<file path="config.mk">
export PLATFORM = asap7
export DESIGN_NAME = gf_mult_arbiter_flat
export DESIGN_NICKNAME = d
export VERILOG_FILES = /design/src/rtl/gf_mult_arbiter_pkg.sv /design/src/rtl/gf_mult_arbiter_if.sv /design/src/rtl/gf_mult_arbiter_rr_arbiter.sv /design/src/rtl/gf_mult_arbiter.sv /design/src/flat_wrapper.sv
export SDC_FILE = /design/constraint.sdc
export NUM_CORES = 1
export LEC_CHECK = 0
export ABC_AREA = 1
export BUFFER_PORTS_ARGS = -buffer_cell BUFx4_ASAP7_75t_R
export CAP_MARGIN = 25
export CORE_AREA = 1 1 66.1 66.3
export CORNER = BC
export DETAILED_ROUTE_END_ITERATION = 8
export DIE_AREA = 0 0 67.1 67.3
export HOLD_SLACK_MARGIN = 6.0
export SLEW_MARGIN = 20
export SYNTH_ARGS = -nofsm -noshare
export SYNTH_HDL_FRONTEND = slang
export SYNTH_SLANG_ARGS = --single-unit
export TNS_END_PERCENT = 20
</file>
<file path="constraint.sdc">
# times in ps, capacitances in fF
create_clock -name clk -period 1180 [get_ports clk]
set_clock_uncertainty 20 [all_clocks]
set_input_delay 118 -clock clk [delete_from_list [all_inputs] [get_ports clk]]
set_output_delay 118 -clock clk [all_outputs]
set_load 2 [all_outputs]
</file>
<file path="src/rtl/gf_mult_arbiter_pkg.sv">
// gf_mult_arbiter_pkg
// Shared constants for the GF(2^m) multiplier arbiter and the multiplier it
// fronts: default field width, the reduction polynomial's low terms and the
// sequencer state encoding.
package gf_mult_arbiter_pkg;

  // Field width used by the ECC core.
  localparam int M_DEFAULT = 163;

  // Low-order terms of p(x) = x^163 + x^7 + x^6 + x^3 + 1 (x^163 implied).
  localparam logic [M_DEFAULT-1:0] GF_POLY = M_DEFAULT'('hC9);

  // Sequencer state encoding.
  localparam logic [2:0] IDLE  = 3'd0;
  localparam logic [2:0] ISSUE = 3'd1;
  localparam logic [2:0] WAIT  = 3'd2;
  localparam logic [2:0] RESP  = 3'd3;
  localparam logic [2:0] GAP   = 3'd4;

  typedef enum logic [2:0] {
    S_IDLE  = IDLE,
    S_ISSUE = ISSUE,
    S_WAIT  = WAIT,
    S_RESP  = RESP,
    S_GAP   = GAP
  } state_t;

endpackage

</file>
<file path="src/rtl/gf_mult_arbiter_if.sv">
// gf_mult_arbiter_if
// Bundles the requester side (req/op_a/op_b/gnt, response channel) and the
// multiplier side (mul_*) of the shared GF multiplier arbiter.
//   slave  : the arbiter's view (drives gnt, rsp_*, busy, mul_a/b, mul_start)
//   master : the requesters' and multiplier's view (drives req, op_a/b,
//            rsp_ready, mul_done, mul_z)
interface gf_mult_arbiter_if
  import gf_mult_arbiter_pkg::*;
#(
  parameter int M     = M_DEFAULT,
  parameter int N_REQ = 4
);

  logic [N_REQ-1:0]   req;
  logic [N_REQ*M-1:0] op_a;
  logic [N_REQ*M-1:0] op_b;
  logic [N_REQ-1:0]   gnt;
  logic [N_REQ-1:0]   rsp_valid;
  logic [N_REQ-1:0]   rsp_ready;
  logic [M-1:0]       rsp_z;
  logic               rsp_err;
  logic               busy;
  logic [M-1:0]       mul_a;
  logic [M-1:0]       mul_b;
  logic               mul_start;
  logic               mul_done;
  logic [M-1:0]       mul_z;

  modport master (
    output req, op_a, op_b, rsp_ready, mul_done, mul_z,
    input  gnt, rsp_valid, rsp_z, rsp_err, busy, mul_a, mul_b, mul_start
  );

  modport slave (
    input  req, op_a, op_b, rsp_ready, mul_done, mul_z,
    output gnt, rsp_valid, rsp_z, rsp_err, busy, mul_a, mul_b, mul_start
  );

endinterface

</file>
<file path="src/rtl/gf_mult_arbiter_rr_arbiter.sv">
// rr_arbiter
// Combinational round-robin pick. Requests at or above ptr take priority;
// if none exist the search wraps to the lowest raw request.
//   req : request vector
//   ptr : index with highest priority this round
//   win : selected requester index (0 when no request)
//   any : at least one request present
module rr_arbiter #(
  parameter int N_REQ = 4,
  parameter int IDW   = 2
) (
  input  logic [N_REQ-1:0] req,
  input  logic [IDW-1:0]   ptr,
  output logic [IDW-1:0]   win,
  output logic             any
);

  logic [N_REQ-1:0] masked;

  // Descending scans so the last assignment is the lowest index; the masked
  // scan runs second so it overrides the wrapped fallback whenever it hits.
  always_comb begin
    masked = '0;
    win    = '0;
    for (int i = 0; i < N_REQ; i++)
      masked[i] = req[i] && (i >= int'(ptr));
    for (int i = N_REQ - 1; i >= 0; i--)
      if (req[i]) win = IDW'(i);
    for (int i = N_REQ - 1; i >= 0; i--)
      if (masked[i]) win = IDW'(i);
  end

  assign any = |req;

endmodule

</file>
<file path="src/rtl/gf_mult_arbiter.sv">
// gf_mult_arbiter
// Shares one GF(2^m) multiplier among N_REQ requesters. A round-robin winner
// is granted for one cycle, its operands are latched onto mul_a/mul_b, the
// multiplier is driven with a level-held start until its done pulse, and the
// product goes back to the winner over a valid/ready channel. A watchdog
// aborts with rsp_err=1 and rsp_z=0 if done never arrives.
//   clk, rst : clock, asynchronous active-high reset
//   bus      : requester and multiplier signals (slave modport)
// All outputs are registered.
module gf_mult_arbiter
  import gf_mult_arbiter_pkg::*;
#(
  parameter int M       = M_DEFAULT,
  parameter int N_REQ   = 4,
  parameter int IDW     = 2,
  parameter int TIMEOUT = 255
) (
  input  logic              clk,
  input  logic              rst,
  gf_mult_arbiter_if.slave  bus
);

  state_t           state_q, state_d;
  logic [IDW-1:0]   ptr_q, owner_q, win;
  logic             any_req;
  logic [7:0]       wd_q;
  logic             grant_en, done_en, expire_en, ack_en;
  logic [N_REQ-1:0] gnt_q, rsp_valid_q;
  logic [M-1:0]     rsp_z_q, mul_a_q, mul_b_q;
  logic             rsp_err_q, busy_q, mul_start_q;

  rr_arbiter #(.N_REQ(N_REQ), .IDW(IDW)) u_rr (
    .req (bus.req),
    .ptr (ptr_q),
    .win (win),
    .any (any_req)
  );

  // State register.
  always_ff @(posedge clk or posedge rst) begin
    if (rst) state_q <= S_IDLE;
    else     state_q <= state_d;
  end

  // Next state plus one-cycle strobes for the datapath. In WAIT a done pulse
  // is checked before watchdog expiry so done wins a same-cycle tie.
  always_comb begin
    state_d   = state_q;
    grant_en  = 1'b0;
    done_en   = 1'b0;
    expire_en = 1'b0;
    ack_en    = 1'b0;
    case (state_q)
      S_IDLE: begin
        if (any_req) begin
          grant_en = 1'b1;
          state_d  = S_ISSUE;
        end
      end
      S_ISSUE: state_d = S_WAIT;
      S_WAIT: begin
        if (bus.mul_done) begin
          done_en = 1'b1;
          state_d = S_RESP;
        end else if (wd_q == 8'(TIMEOUT)) begin
          expire_en = 1'b1;
          state_d   = S_RESP;
        end
      end
      S_RESP: begin
        if (bus.rsp_ready[owner_q]) begin
          ack_en  = 1'b1;
          state_d = S_GAP;
        end
      end
      S_GAP:   state_d = S_IDLE;
      default: state_d = S_IDLE;
    endcase
  end

  // Registered outputs, operand/result latches and watchdog. mul_start and
  // busy are derived from the next state so they line up with the state they
  // describe; mul_start therefore rises on the first WAIT cycle.
  always_ff @(posedge clk or posedge rst) begin
    if (rst) begin
      ptr_q       <= '0;
      owner_q     <= '0;
      wd_q        <= '0;
      gnt_q       <= '0;
      rsp_valid_q <= '0;
      rsp_z_q     <= '0;
      rsp_err_q   <= 1'b0;
      busy_q      <= 1'b0;
      mul_a_q     <= '0;
      mul_b_q     <= '0;
      mul_start_q <= 1'b0;
    end else begin
      gnt_q       <= '0;
      busy_q      <= (state_d != S_IDLE);
      mul_start_q <= (state_d == S_WAIT);

      if (grant_en) begin
        gnt_q   <= N_REQ'(1) << win;
        owner_q <= win;
        ptr_q   <= (win == IDW'(N_REQ - 1)) ? '0 : win + 1'b1;
        mul_a_q <= bus.op_a[int'(win)*M +: M];
        mul_b_q <= bus.op_b[int'(win)*M +: M];
      end

      if (state_q == S_ISSUE)     wd_q <= '0;
      else if (state_q == S_WAIT) wd_q <= wd_q + 8'd1;

      if (done_en) begin
        rsp_z_q     <= bus.mul_z;
        rsp_err_q   <= 1'b0;
        rsp_valid_q <= N_REQ'(1) << owner_q;
      end else if (expire_en) begin
        rsp_z_q     <= '0;
        rsp_err_q   <= 1'b1;
        rsp_valid_q <= N_REQ'(1) << owner_q;
      end else if (ack_en) begin
        rsp_valid_q <= '0;
      end
    end
  end

  assign bus.gnt       = gnt_q;
  assign bus.rsp_valid = rsp_valid_q;
  assign bus.rsp_z     = rsp_z_q;
  assign bus.rsp_err   = rsp_err_q;
  assign bus.busy      = busy_q;
  assign bus.mul_a     = mul_a_q;
  assign bus.mul_b     = mul_b_q;
  assign bus.mul_start = mul_start_q;

endmodule

</file>
<file path="src/flat_wrapper.sv">
// flat-port wrapper written by rule: the top's interface ports become plain ports
module gf_mult_arbiter_flat import gf_mult_arbiter_pkg::*;
#(
  parameter int M       = M_DEFAULT,
  parameter int N_REQ   = 4,
  parameter int IDW     = 2,
  parameter int TIMEOUT = 255
)
  (clk, rst, bus_req, bus_op_a, bus_op_b, bus_rsp_ready, bus_mul_done, bus_mul_z, bus_gnt, bus_rsp_valid, bus_rsp_z, bus_rsp_err, bus_busy, bus_mul_a, bus_mul_b, bus_mul_start);
  gf_mult_arbiter_if #(.M(M), .N_REQ(N_REQ)) bus_i ();
  input  logic clk;
  input  logic rst;
  input wire logic [$bits(bus_i.req)-1:0] bus_req;
  input wire logic [$bits(bus_i.op_a)-1:0] bus_op_a;
  input wire logic [$bits(bus_i.op_b)-1:0] bus_op_b;
  input wire logic [$bits(bus_i.rsp_ready)-1:0] bus_rsp_ready;
  input wire logic [$bits(bus_i.mul_done)-1:0] bus_mul_done;
  input wire logic [$bits(bus_i.mul_z)-1:0] bus_mul_z;
  output wire logic [$bits(bus_i.gnt)-1:0] bus_gnt;
  output wire logic [$bits(bus_i.rsp_valid)-1:0] bus_rsp_valid;
  output wire logic [$bits(bus_i.rsp_z)-1:0] bus_rsp_z;
  output wire logic [$bits(bus_i.rsp_err)-1:0] bus_rsp_err;
  output wire logic [$bits(bus_i.busy)-1:0] bus_busy;
  output wire logic [$bits(bus_i.mul_a)-1:0] bus_mul_a;
  output wire logic [$bits(bus_i.mul_b)-1:0] bus_mul_b;
  output wire logic [$bits(bus_i.mul_start)-1:0] bus_mul_start;
  assign bus_i.req = bus_req;
  assign bus_i.op_a = bus_op_a;
  assign bus_i.op_b = bus_op_b;
  assign bus_i.rsp_ready = bus_rsp_ready;
  assign bus_i.mul_done = bus_mul_done;
  assign bus_i.mul_z = bus_mul_z;
  assign bus_gnt = bus_i.gnt;
  assign bus_rsp_valid = bus_i.rsp_valid;
  assign bus_rsp_z = bus_i.rsp_z;
  assign bus_rsp_err = bus_i.rsp_err;
  assign bus_busy = bus_i.busy;
  assign bus_mul_a = bus_i.mul_a;
  assign bus_mul_b = bus_i.mul_b;
  assign bus_mul_start = bus_i.mul_start;
  gf_mult_arbiter #(.M(M), .N_REQ(N_REQ), .IDW(IDW), .TIMEOUT(TIMEOUT)) u_core (.clk(clk), .rst(rst), .bus(bus_i));
endmodule
</file>
# Yosys cells after proc, flatten, opt, wreduce, memory -nomap -nowiden
# Cells that the tools add are included.
dict set report word_totals {
  latch_bits 0
  input_bits 1478
  ramBits 0
  elab_cells 72
  regBits 515
  n_memories 0
  mem_bits_ro 0
}
dict set report classes {
  n_reduce_logical 9
  n_mux 34
  n_div 0
  eq_ne 6
  addsub 2
  n_bitwise 0
  n_mul 1
  order_cmp 4
  n_shift 4
}
# cell n
set ops {}
lappend ops {{indexed part select 652 x 32 -> 163 bit} 2}
lappend ops {{2-to-1 mux 163 bit} 2}
lappend ops {{2-to-1 mux 2 bit} 8}
lappend ops {{2-to-1 mux 4 bit} 4}
lappend ops {{2-to-1 mux 8 bit} 2}
lappend ops {{2-to-1 mux 1 bit} 12}
lappend ops {{2-to-1 mux 3 bit} 4}
lappend ops {{one-hot mux 3 bit (4 select lines)} 1}
lappend ops {{multiplier 2 x 8 -> 10 bit, second input constant} 1}
lappend ops {{== test 3 x 2 -> 1 bit, second input constant} 3}
lappend ops {{adder 8 x 1 -> 8 bit, second input constant} 1}
lappend ops {{== test 8 bit, second input constant} 1}
lappend ops {{<< shifter 1 x 2 -> 4 bit, first input constant} 2}
lappend ops {{nonzero test 3 bit} 2}
lappend ops {{greater-or-equal comparator 1 x 2 -> 1 bit, first input constant} 2}
lappend ops {{nonzero test 2 bit} 2}
lappend ops {{OR reduction 4 bit} 1}
lappend ops {{== test 3 x 1 -> 1 bit, second input constant} 1}
lappend ops {{logical AND 1 bit} 3}
lappend ops {{zero test 3 bit} 1}
lappend ops {{less-than comparator 2 x 3 -> 1 bit, second input constant} 1}
lappend ops {{adder 2 x 1 -> 2 bit, second input constant} 1}
lappend ops {{binary-select mux 1 bit (select 2 bit)} 1}
lappend ops {{== test 2 bit, second input constant} 1}
lappend ops {{greater-or-equal comparator 2 bit, first input constant} 1}

# Logic depth before layout (Yosys ltp)
# Gate-level depths: netlist of the first run.
dict set report depth {
  ltp_word 9
  mapped_depth 10
}

# Cells and area by module
# From an unflattened synthesis of the first run, not the netlist that was laid out.
dict set report unflattened {
  cells_unflattened 3037
  hier_area_um2 439.062
}
# module n_inst cells_each area_each_um2
set modules_own_cells {}
lappend modules_own_cells {gf_mult_arbiter 1 3020 437.429}
lappend modules_own_cells {rr_arbiter 1 17 1.633}

# Worst setup path after synthesis of the first run
# Ideal clock, no wire load.
dict set report synth_timing {
  path_kind {in2reg}
  start {input bus_req[2]}
  end {register u_core.mul_b_q[122] (netlist: u_core.bus.mul_b[122])}
  path_buffers 2
  setup_slack_ps 881.6
  t_required_ps 1145.0
  arrival_ps 263.4
  path_stages 8
  setup_ps 15.0
  path_cell_list {OR4x1 -> NAND2x1 -> INVx1 -> BUFx2 -> BUFx2 -> OAI21x1 -> NOR2x1 -> AOI21x1}
}
dict set report synth_between {
  elab_chain_cells 9
  word_cells_on_any_way 13
  cone_classes {mul: 1; shift: 1; mux: 9; reduce/logical: 2}
}
# item line
set synth_lines {}
lappend synth_lines {{start: declaration} flat_wrapper.sv:13} ;# input wire logic [$bits(bus_i.req)-1:0] bus_req;
lappend synth_lines {{2-to-1 mux 2 bit (3 in a row)} gf_mult_arbiter_rr_arbiter.sv:28} ;# if (req[i]) win = IDW'(i);
lappend synth_lines {{2-to-1 mux 2 bit (4 in a row)} gf_mult_arbiter_rr_arbiter.sv:30} ;# if (masked[i]) win = IDW'(i);
lappend synth_lines {{multiplier 2 x 8 -> 10 bit} gf_mult_arbiter.sv:107} ;# mul_b_q <= bus.op_b[int'(win)*M +: M];
lappend synth_lines {{indexed part select 652 x 32 -> 163 bit} gf_mult_arbiter.sv:107}
lappend synth_lines {{end signal: assignment} gf_mult_arbiter.sv:107}
lappend synth_lines {{end: declaration} gf_mult_arbiter.sv:29} ;# logic [M-1:0] rsp_z_q, mul_a_q, mul_b_q;
# Parallel ways exist; a longest one is shown, timed or not.
# A chain may end at the register's enable or synchronous reset.

# Final worst setup path of the first run
dict set report layout_timing {
  start {register u_core.ptr_q[1]}
  end {register u_core.mul_a_q[8] (netlist: u_core.bus.mul_a[8])}
}
dict set report layout_between {
  elab_chain_cells 7
  word_cells_on_any_way 11
  cone_classes {mul: 1; order compare: 3; shift: 1; mux: 3; reduce/logical: 3}
}
# item line
set layout_lines {}
lappend layout_lines {{start: declaration} gf_mult_arbiter.sv:24} ;# logic [IDW-1:0] ptr_q, owner_q, win;
lappend layout_lines {{start signal: assignment} gf_mult_arbiter.sv:105} ;# ptr_q <= (win == IDW'(N_REQ - 1)) ? '0 : win + 1'b1;
lappend layout_lines {{greater-or-equal comparator 2 bit} gf_mult_arbiter_rr_arbiter.sv:26} ;# masked[i] = req[i] && (i >= int'(ptr));
lappend layout_lines {{logical AND 1 bit} gf_mult_arbiter_rr_arbiter.sv:26}
lappend layout_lines {{2-to-1 mux 2 bit (2 in a row)} gf_mult_arbiter_rr_arbiter.sv:30}
lappend layout_lines {{2-to-1 mux 2 bit (*)} gf_mult_arbiter_rr_arbiter.sv:30}
lappend layout_lines {{multiplier 2 x 8 -> 10 bit (*)} gf_mult_arbiter.sv:106} ;# mul_a_q <= bus.op_a[int'(win)*M +: M];
lappend layout_lines {{indexed part select 652 x 32 -> 163 bit (*)} gf_mult_arbiter.sv:106}
lappend layout_lines {{end signal: assignment} gf_mult_arbiter.sv:106}
lappend layout_lines {{end: declaration} gf_mult_arbiter.sv:29}
# Every way passes the cells marked *; elsewhere a longest branch is shown, timed or not.

==> flow_metrics.env, run 1 <==
export IMPL_synth_main_ff_cell="DFFASRHQNx1"
export IMPL_final_util_pct=19.88
export IMPL_dr_first_iter_drc_count=1107
export IMPL_firstDrtPassIters=5
export IMPL_crit_chain="AND3x1 -> NOR2x2 -> BUFx3 -> NAND2x2 -> BUFx3 -> BUFx6f -> OAI21x1 -> AOI21x1"
export IMPL_dp_cells=7857
export IMPL_use_m4_pct=7.936
export IMPL_grt_max_degree=101
export IMPL_synthArstFlopShare_pct=100.0
export IMPL_ys_seq_area_share_pct=33.51
export IMPL_synth_xor_area_share_pct=0.02753
export IMPL_cts_root_buf="BUFx16f"
export IMPL_postCtsSetupBuffers=0
export IMPL_fmax_ghz=1.659
export IMPL_route_vias_total=59585
export IMPL_synth_seq_cells=515
export IMPL_synth_simple_gate_area_share_pct=21.32
export IMPL_violations="max-slew violations"
export IMPL_crit_arrival_ps=647
export IMPL_row_count=241
export IMPL_final_cell_mix="BUFx4 (1977), INVx1 (1170), OAI21x1 (662)"
export IMPL_drt_wirelength_per_cell_um=5.089
export IMPL_synthAdderAreaFrac_pct=0
export IMPL_use_m2_pct=20.53
export IMPL_tns_ps=0
export IMPL_clock_latency_ps=77
export IMPL_layout_cells_most_common="BUFx4"
export IMPL_syn_avg_cell_area_sq_um=0.1169
export IMPL_yosys_top_cells_area="DFFASRHQNx1 (34%), OAI21x1 (13%), AOI21x1 (13%), INVx1 (8.8%), AND4x1 (5.7%)"
export IMPL_rsz0062_at_grt="false"
export IMPL_area_growth_pct=44.46
export IMPL_final_nets=8837
export IMPL_p_int_mw=3.457
export IMPL_htreeDepth=2
export IMPL_fin_crit_ps=602.9
export IMPL_hp_class="register to register"
export IMPL_p_per_area_nw_per_um2=7534
export IMPL_p_leak_nw=456.6
export IMPL_instances_no_fill=8111
export IMPL_cp_required_ps=1224
export IMPL_drv_slew=11
export IMPL_p_clk_share_pct=12.6
export IMPL_swShare_pct=45.48
export IMPL_cts_path_max_buffers=3
export IMPL_synthCells=4984
export IMPL_yosysWarnings=1
export IMPL_worst_pin_slew_ps=329.1
export IMPL_vias_per_cell=7.346
export IMPL_fillers=18206
export IMPL_path_clk_slew_ps=17
export IMPL_core_sq_um=4234
export IMPL_path_common_cell="BUFx3"
export IMPL_synth_top_area_share_pct=33.51
export IMPL_dp_hpwl_um=35150
export IMPL_final_area_sq_um=841.6
export IMPL_synth_compound_area_share_pct=30.39
export IMPL_place_gp_congestion=0.6672
export IMPL_portBuffers=1977
export IMPL_path_class="register to register"
export IMPL_synthesis_area_sq_um=582.6
export IMPL_grt_pass1_wl_um=51570
export IMPL_die_h_um=67.30
export IMPL_setup_violations=0
export IMPL_placed_area_sq_um=804.0
export IMPL_start_util_pct=13.76
export IMPL_pwr_share_seq_pct=21.3
export IMPL_p_sw_mw=2.884
export IMPL_synth_comb_area_leader="compound AO/OA/AOI/OAI gates"
export IMPL_outcome="complete, but fails checks"
export IMPL_drive_gt1_share_pct=36.19
export IMPL_yosys_area_top_type="DFFASRHQNx1"
export IMPL_worst_path_max_fanout=44
export IMPL_cp_slowest_cell="NAND2x2"
export IMPL_ant_nets=0
export IMPL_gr_max_usage_layer="M2"
export IMPL_grt_total_usage_pct=10.52
export IMPL_cts_tree="built"
export IMPL_timing_hold_ws_ps=18.77
export IMPL_io_pins=1978
export IMPL_hold_violations=0
export IMPL_die_area_sq_um=4516
export IMPL_grt_pass1_vias=51927
export IMPL_slew_headroom_pct=-2.857
export IMPL_hold_depth=1
export IMPL_combPwrFrac_pct=66.1
export IMPL_worstSetupEndpointType="register"
export IMPL_drv_cap=0
export IMPL_r2r_cells=8
export IMPL_wirelength_um=41280
export IMPL_synth_cell_types=29
export IMPL_cts_buffers=37
export IMPL_grt_ovfl_total=0
export IMPL_clkSinkCount=515
export IMPL_period_share_pct=51.09
export IMPL_start_kind="register"
export IMPL_cpPeakStageDelay_ps=83
export IMPL_die_w_um=67.10
export IMPL_drc_errors=0
export IMPL_m3_usage_pct=18.29
export IMPL_antenna_cells=0
export IMPL_peakVddDrop_mv=3.082
==> Yosys cell counts, types with 2 or more instances <==
library cell and number:
AO21x1 5, NAND3x1 2, BUFx6f 16, AND3x1 335, BUFx4f 13, NAND2x2 3
AO32x1 2, AOI21x1 659, BUFx2 345, BUFx5 2, AO22x1 164, AND4x1 326
AND2x2 332, BUFx4 4, DFFASRHQNx1 515, OA21x2 2, INVx2 3, INVx1 1174
NOR2x1 339, NAND2x1 16, AOI22x1 3, OAI21x1 662, BUFx3 54, NOR2x2 2
OR4x1 2
==> area by class of cell <==
class                      instances  area [sq um]  share of cell area [%]
clock buffer                      44         17.67                   2.100
clock inverter                    22         4.257                  0.5059
inverter                        1177         51.64                   6.136
multi-input combinational       2857         301.7                   35.85
sequential                       515         195.2                   23.20
tap                              725         21.14                   2.512
tie                              515         22.53                   2.677
timing repair buffer            2256         227.5                   27.03
==> what timing repair did <==
item	in CTS	in global routing
resized for setup	0	0
hold buffers	180	0
hold endpoints to repair	83	0
==> logic make-up after synthesis <==
group                  count (synthesis)
buffers and inverters               1611
AO/OA/AOI/OAI                       1498
AND/OR/NAND/NOR                     1358
flip-flops                           515
XOR/XNOR                               1
other                                  1
==> metal layers <==
layer  wire length, um  part of all wire, %  up-vias
M7                   0                    0        -
M6                  52                 0.13        8
M5                3829                  9.3       28
M4                6869                   17     1366
M3               16890                   41     5331
M2               13640                   33    32590
M1                   -                    -    20262
==> registers in the layout, summed over array words and instances, names as in the netlist <==
signal	cells
u_core.wd_q	8
u_core.bus.busy	1
u_core.bus.rsp_err	1
u_core.bus.mul_a	163
u_core.state_q	3
u_core.bus.rsp_valid	4
u_core.bus.mul_b	163
u_core.owner_q	2
u_core.bus.mul_start	1
u_core.bus.rsp_z	163
u_core.bus.gnt	4
u_core.ptr_q	2
==> stage by stage <==
| stage | power, mW | setup WS [ps] |
|---|---|---|
| final | 6.341 | 577.1 |
| after global routing | 6.562 | 545.3 |
| after CTS | 6.322 | 615.8 |
| after detailed placement | 5.422 | 553.4 |
| after global placement | 5.421 | 555.1 |
| after floorplan | 3.995 | 50.42 |
==> worst max-delay path: cells and delay by family, from the launching register on <==
kind	cells	cell delay (ps)
AND/OR/NAND/NOR	3	169
AO/OA/AOI/OAI	2	35
flip-flops	1	68
buffers and inverters	3	143
==> power by group through the flow <==
stage                     Clock [mW]  Sequential, mW  Combinational, mW
after CTS                      0.812            1.35               4.16
after floorplan                    0            1.35               2.64
final                          0.799            1.35               4.19
after detailed placement           0            1.36               4.06
after global routing           0.833            1.36               4.36
after global placement             0            1.36               4.06
==> final timing paths <==
| check | start | to | slack [ps] |
|---|---|---|---|
| max | u_core.ptr_q[1] | u_core.bus.mul_a[8] | 577 |
| max in group asynchronous | rst | u_core.bus.mul_b[132] | 876 |
| max reg2reg | u_core.ptr_q[1] | u_core.bus.mul_a[8] | 577 |
| min reg2reg | u_core.bus.rsp_valid[1] | u_core.bus.rsp_valid[1] | 19 |
| min | u_core.bus.rsp_valid[1] | u_core.bus.rsp_valid[1] | 19 |
| min in group asynchronous | rst | u_core.bus.rsp_z[63] | 35 |
No activity file was read; power rests on OpenSTA's default activity.
==> run 2, diff against run 1 <==
==> constraint.sdc (replaced) <==
# times in ps, capacitances in fF
create_clock -name clk -period 610 [get_ports clk]
set_clock_uncertainty 20 [all_clocks]
set_input_delay 61 -clock clk [delete_from_list [all_inputs] [get_ports clk]]
set_output_delay 61 -clock clk [all_outputs]
set_load 2 [all_outputs]
==> run 2 against run 1 <==
  * The flow now finishes without violations
  * Via count grew 26%
  * Worst hold slack got worse by 6.4 ps
  * Total power rose by 130%
  * Critical path type unchanged
  * Largest cell class is now non-clock buffers
==> flow_metrics.env, run 2 (synthesized netlist as in run 1, its figures left out) <==
export IMPL_area_growth_pct=83.47
export IMPL_multi_input_area_sq_um=301.7
export IMPL_grt_ovfl_total=0
export IMPL_wirelength_um=44680
export IMPL_worstSetupEndpointType="register"
export IMPL_hold_violations=0
export IMPL_crit_chain="AND3x1 -> NOR2x2 -> NAND2x2 -> BUFx6f -> OAI21x1 -> BUFx2 -> AOI21x1 -> BUFx2 -> BUFx2"
export IMPL_worst_pin_slew_ps=222.2
export IMPL_ant_nets=0
export IMPL_tns_ps=0
export IMPL_start_kind="register"
export IMPL_fillers=18313
export IMPL_dr_first_iter_drc_count=1233
export IMPL_drc_errors=0
export IMPL_seq_area_sq_um=195.2
export IMPL_die_area_sq_um=4516
export IMPL_cts_root_buf="BUFx16f"
export IMPL_final_nets=11944
export IMPL_r2r_end="u_core.bus.mul_b[145]"
export IMPL_portBuffers=1977
export IMPL_worst_path_max_fanout=43
export IMPL_crit_arrival_ps=535
export IMPL_die_w_um=67.10
export IMPL_period_share_pct=80.08
export IMPL_p_leak_nw=607.0
export IMPL_dp_cells=7913
export IMPL_setup_violations=0
export IMPL_htreeDepth=2
export IMPL_fin_crit_ps=488.5
export IMPL_start_util_pct=13.76
export IMPL_firstDrtPassIters=4
export IMPL_rrSetupSlack_ps=122
export IMPL_drv_cap=0
export IMPL_grt_pass1_wl_um=54650
export IMPL_route_vias_total=75291
export IMPL_cpPeakStageDelay_ps=102
export IMPL_hp_class="input port to register"
export IMPL_cp_required_ps=656
export IMPL_path_common_cell="BUFx2"
export IMPL_rsz0062_at_grt="false"
export IMPL_hold_end="u_core.bus.mul_b[108]"
export IMPL_cts_buffers=36
export IMPL_cts_tree="built"
export IMPL_row_count=241
export IMPL_drt_wirelength_per_cell_um=3.983
export IMPL_path_class="register to register"
export IMPL_p_per_area_nw_per_um2=13850
export IMPL_dp_hpwl_um=36340
export IMPL_slew_headroom_pct=30.55
export IMPL_instances_no_fill=11217
export IMPL_drive_gt1_share_pct=55.08
export IMPL_worst_path_buf_inv=4
export IMPL_final_cell_mix="BUFx2 (3234), BUFx4 (1977), INVx1 (1170)"
export IMPL_grt_pass1_vias=59593
export IMPL_path_clk_slew_ps=14
export IMPL_io_pins=1978
export IMPL_clock_latency_ps=80
export IMPL_r2r_start="u_core.ptr_q[1]"
export IMPL_final_area_sq_um=1069
export IMPL_cp_slowest_cell="NAND2x2"
export IMPL_vias_per_cell=6.712
export IMPL_peakVddDrop_mv=6.518
export IMPL_clkSinkCount=515
export IMPL_core_sq_um=4234
export IMPL_fmax_ghz=2.047
export IMPL_grt_max_degree=109
export IMPL_grt_total_usage_pct=11.04
export IMPL_place_gp_congestion=0.6839
export IMPL_antenna_cells=0
export IMPL_layout_cells_most_common="BUFx2"
export IMPL_timing_hold_ws_ps=12.40
export IMPL_cp_top_family="simple AND/OR/NAND/NOR gates"
export IMPL_hold_start="bus_op_b[271]"
export IMPL_cts_path_max_buffers=3
export IMPL_placed_area_sq_um=809.6
export IMPL_outcome="completed"
export IMPL_hold_depth=5
export IMPL_die_h_um=67.30
export IMPL_drv_slew=0
export IMPL_r2r_cells=9
export IMPL_cts_resized=0
## run 2: area by class of cell
class	count	area share, %
tie cells	515	2.107
multi-input cells	2857	28.22
clock inverters	14	0.2223
repair buffers	5364	42.63
inverters	1177	4.835
well taps	725	1.978
flip-flops and latches	515	18.26
clock buffers	50	1.734
## run 2: how the worst max path moves through the flow
stage / depth (start not counted) / to / slack (ps) / from
CTS: 9 / u_core.bus.mul_a[40] / 166 / u_core.ptr_q[1]
finish: 9 / u_core.bus.mul_b[145] / 122 / u_core.ptr_q[1]
detailed placement: 7 / u_core.bus.mul_a[101] / 147 / bus_req[0]
global placement: 7 / u_core.bus.mul_a[102] / 153 / bus_req[0]
global route: 9 / u_core.bus.mul_b[145] / 80 / u_core.ptr_q[1]
floorplan: 1 / u_core.bus.busy / 35 / rst
## run 2: metrics by stage
| stage | util, % | power (mW) | setup WS, ps |
|---|---|---|---|
| after global routing | 25.24 | 15.29 | 80.31 |
| after CTS | 22.37 | 13.27 | 165.8 |
| after floorplan | - | 7.691 | 35.41 |
| after global placement | 19.11 | 10.45 | 153.4 |
| final | 25.24 | 14.81 | 121.5 |
| after detailed placement | 19.12 | 10.46 | 146.7 |
## run 2: tightest hold or removal path, cell delays in order
cell,delay (ps)
BUFx4,19
AND3x1,12
OAI21x1,9
AOI21x1,7
BUFx2,12
## run 2: what timing repair did
item / 4_1_cts / 5_1_grt
setup endpoints to repair: 0 / 0
hold buffers: 1599 / 1632
hold endpoints to repair: 552 / 437
setup buffers: 0 / 0
## run 2: where the power goes
group	internal, mW	switching, mW
Sequential	2.25	0.375
Clock	0.936	0.601
Combinational	5.37	5.28
## run 2: per-layer routing
metal  part of all wire, %  wire length, um  global-route usage (%)
M7                    0.13               56                       0
M6                    0.12               53                  0.1096
M5                     9.9             4430                   6.771
M4                      17             7440                   8.371
M3                      42            18940                   19.43
M2                      31            13760                   20.50
==> run 3, diff against run 2 <==
==> constraint.sdc (replaced) <==
# times in ps, capacitances in fF
create_clock -name clk -period 430 [get_ports clk]
set_clock_uncertainty 20 [all_clocks]
set_input_delay 43 -clock clk [delete_from_list [all_inputs] [get_ports clk]]
set_output_delay 43 -clock clk [all_outputs]
set_load 2 [all_outputs]
==> run 3 against run 2 <==
  * The run now ends with negative hold slack unresolved
  * Clock power is 41% higher
  * Sequential power increased by 43%
  * Total power up 46%
  * Final cell count increased by 3.1%
  * Via count increased by 2.1%
==> flow_metrics.env, run 3 (synthesized netlist as in run 1, its figures left out) <==
export IMPL_worst_pin_slew_ps=242.9
export IMPL_slew_headroom_pct=24.10
export IMPL_grt_max_degree=116
export IMPL_layout_cells_most_common="BUFx2"
export IMPL_start_util_pct=13.76
export IMPL_grt_ovfl_total=0
export IMPL_antenna_cells=0
export IMPL_fmax_ghz=2.559
export IMPL_io_pins=1978
export IMPL_portBuffers=1977
export IMPL_hold_end="u_core.bus.mul_a[36]"
export IMPL_multi_input_area_sq_um=301.7
export IMPL_firstDrtPassIters=7
export IMPL_row_count=241
export IMPL_pre_cts_ws_ps=77.07
export IMPL_fillers=18096
export IMPL_core_sq_um=4234
export IMPL_cts_root_buf="BUFx16f"
export IMPL_period_share_pct=90.89
export IMPL_drv_cap=0
export IMPL_drive_gt1_share_pct=56.54
export IMPL_hold_depth=5
export IMPL_rsz0062_at_grt="false"
export IMPL_tns_ps=0
export IMPL_fin_crit_ps=390.8
export IMPL_seq_area_sq_um=195.2
export IMPL_clkSinkCount=515
export IMPL_path_class="register to register"
export IMPL_timing_hold_ws_ps=-14.77
export IMPL_r2r_start="u_core.ptr_q[1]"
export IMPL_path_clk_slew_ps=17
export IMPL_grt_total_usage_pct=10.93
export IMPL_dp_cells=7967
export IMPL_postCtsSetupBuffers=0
export IMPL_die_w_um=67.10
export IMPL_wirelength_um=44540
export IMPL_hold_violations=174
export IMPL_drc_errors=0
export IMPL_r2r_cells=14
export IMPL_clock_latency_ps=81
export IMPL_instances_no_fill=11570
export IMPL_area_growth_pct=88.00
export IMPL_cts_tree="built"
export IMPL_drt_wirelength_per_cell_um=3.850
export IMPL_peakVddDrop_mv=13.28
export IMPL_layout_setup_ws_ps=39.18
export IMPL_start_kind="register"
export IMPL_hold_buffers=1607
export IMPL_crit_arrival_ps=443
export IMPL_cts_resized=0
export IMPL_p_per_area_nw_per_um2=19710
export IMPL_cts_path_max_buffers=3
export IMPL_violations="negative hold slack"
export IMPL_outcome="complete, but fails checks"
export IMPL_setup_violations=0
export IMPL_hp_class="input port to register"
export IMPL_worstSetupEndpointType="register"
export IMPL_p_leak_nw=624.7
export IMPL_final_nets=12295
export IMPL_hold_start="bus_op_a[199]"
export IMPL_ant_nets=0
export IMPL_die_area_sq_um=4516
export IMPL_drv_slew=0
export IMPL_final_cell_mix="BUFx2 (3538), BUFx4 (1977), INVx1 (1170)"
export IMPL_grt_pass1_wl_um=54290
export IMPL_vias_per_cell=6.641
export IMPL_dp_hpwl_um=36230
export IMPL_htreeDepth=2
export IMPL_cp_required_ps=482
export IMPL_dr_first_iter_drc_count=1522
export IMPL_place_gp_congestion=0.6606
export IMPL_worst_path_max_fanout=26
export IMPL_grt_pass1_vias=59774
export IMPL_r2r_end="u_core.bus.mul_b[15]"
export IMPL_die_h_um=67.30
export IMPL_rrSetupSlack_ps=39
export IMPL_cts_buffers=36
export IMPL_final_util_pct=25.87
export IMPL_route_vias_total=76841
run 3: cell count changes in the layout (fill, tap and decap cells not counted), moves of 3 or more:
cell	change
BUFx6f	+26
BUFx3	+30
BUFx8	-4
INVx5	-3
INVx3	+3
BUFx2	+304
BUFx16f	-9
run 3: how the worst max path moves through the flow:
stage	start	end	cells after the start	slack (ps)
floorplan	rst	u_core.bus.busy	1	41
global placement	bus_req[2]	u_core.bus.mul_b[72]	9	78
detailed placement	bus_req[0]	u_core.bus.mul_a[49]	8	77
CTS	u_core.ptr_q[1]	u_core.bus.mul_b[115]	9	70
global route	u_core.ptr_q[1]	u_core.bus.mul_b[15]	14	22
finish	u_core.ptr_q[1]	u_core.bus.mul_b[15]	14	39
run 3: layout make-up:
| class | count | share of cell area (%) |
|---|---|---|
| clock buffers | 44 | 1.581 |
| clock inverters | 22 | 0.4020 |
| inverters | 1177 | 4.726 |
| multi-input cells | 2857 | 27.54 |
| flip-flops and latches | 515 | 17.82 |
| well taps | 725 | 1.930 |
| tie cells | 515 | 2.057 |
| repair buffers | 5715 | 43.94 |
run 3: critical path, stage by stage, from the launching register on:
cell and delay (ps):
DFFASRHQNx1 60, NAND2x2 22, OAI21x1 15, NOR2x2 29
NAND3x2 39, BUFx3 30, BUFx3 30, OAI21x1 19
BUFx2 17, NOR2x1 7, BUFx2 15, AOI21x1 8
BUFx2 14, BUFx2 12, BUFx2 12
run 3: metal layers:
layer  part of all wire, %  routed length, um  track usage [%]  vias up
M7                    0.18                 79                0        -
M6                    0.22                 98           0.1786       18
M5                     9.9               4417            6.647       42
M4                      16               7250            7.712     1579
M3                      41              18440            18.75     7348
M2                      32              14260            21.43    40674
M1                       -                  -                -    27180
run 3: per-stage QoR:
step	hold slack (ps)	power, mW	instance area (sq um)
3_5_place_dp	18.51	14.85	815.5
3_3_place_gp	18.10	14.85	815.5
4_1_cts	-75.43	18.80	954.4
6_report	-14.77	21.59	1095
2_1_floorplan	16.95	10.89	605.1
5_1_grt	-25.76	22.34	1095
run 3: power by group:
part	internal (mW)	switching (mW)	total, mW
clock	1.27	0.895	2.17
sequential	3.19	0.556	3.75
combinational	8.04	7.64	15.7
total	12.5	9.09	21.6
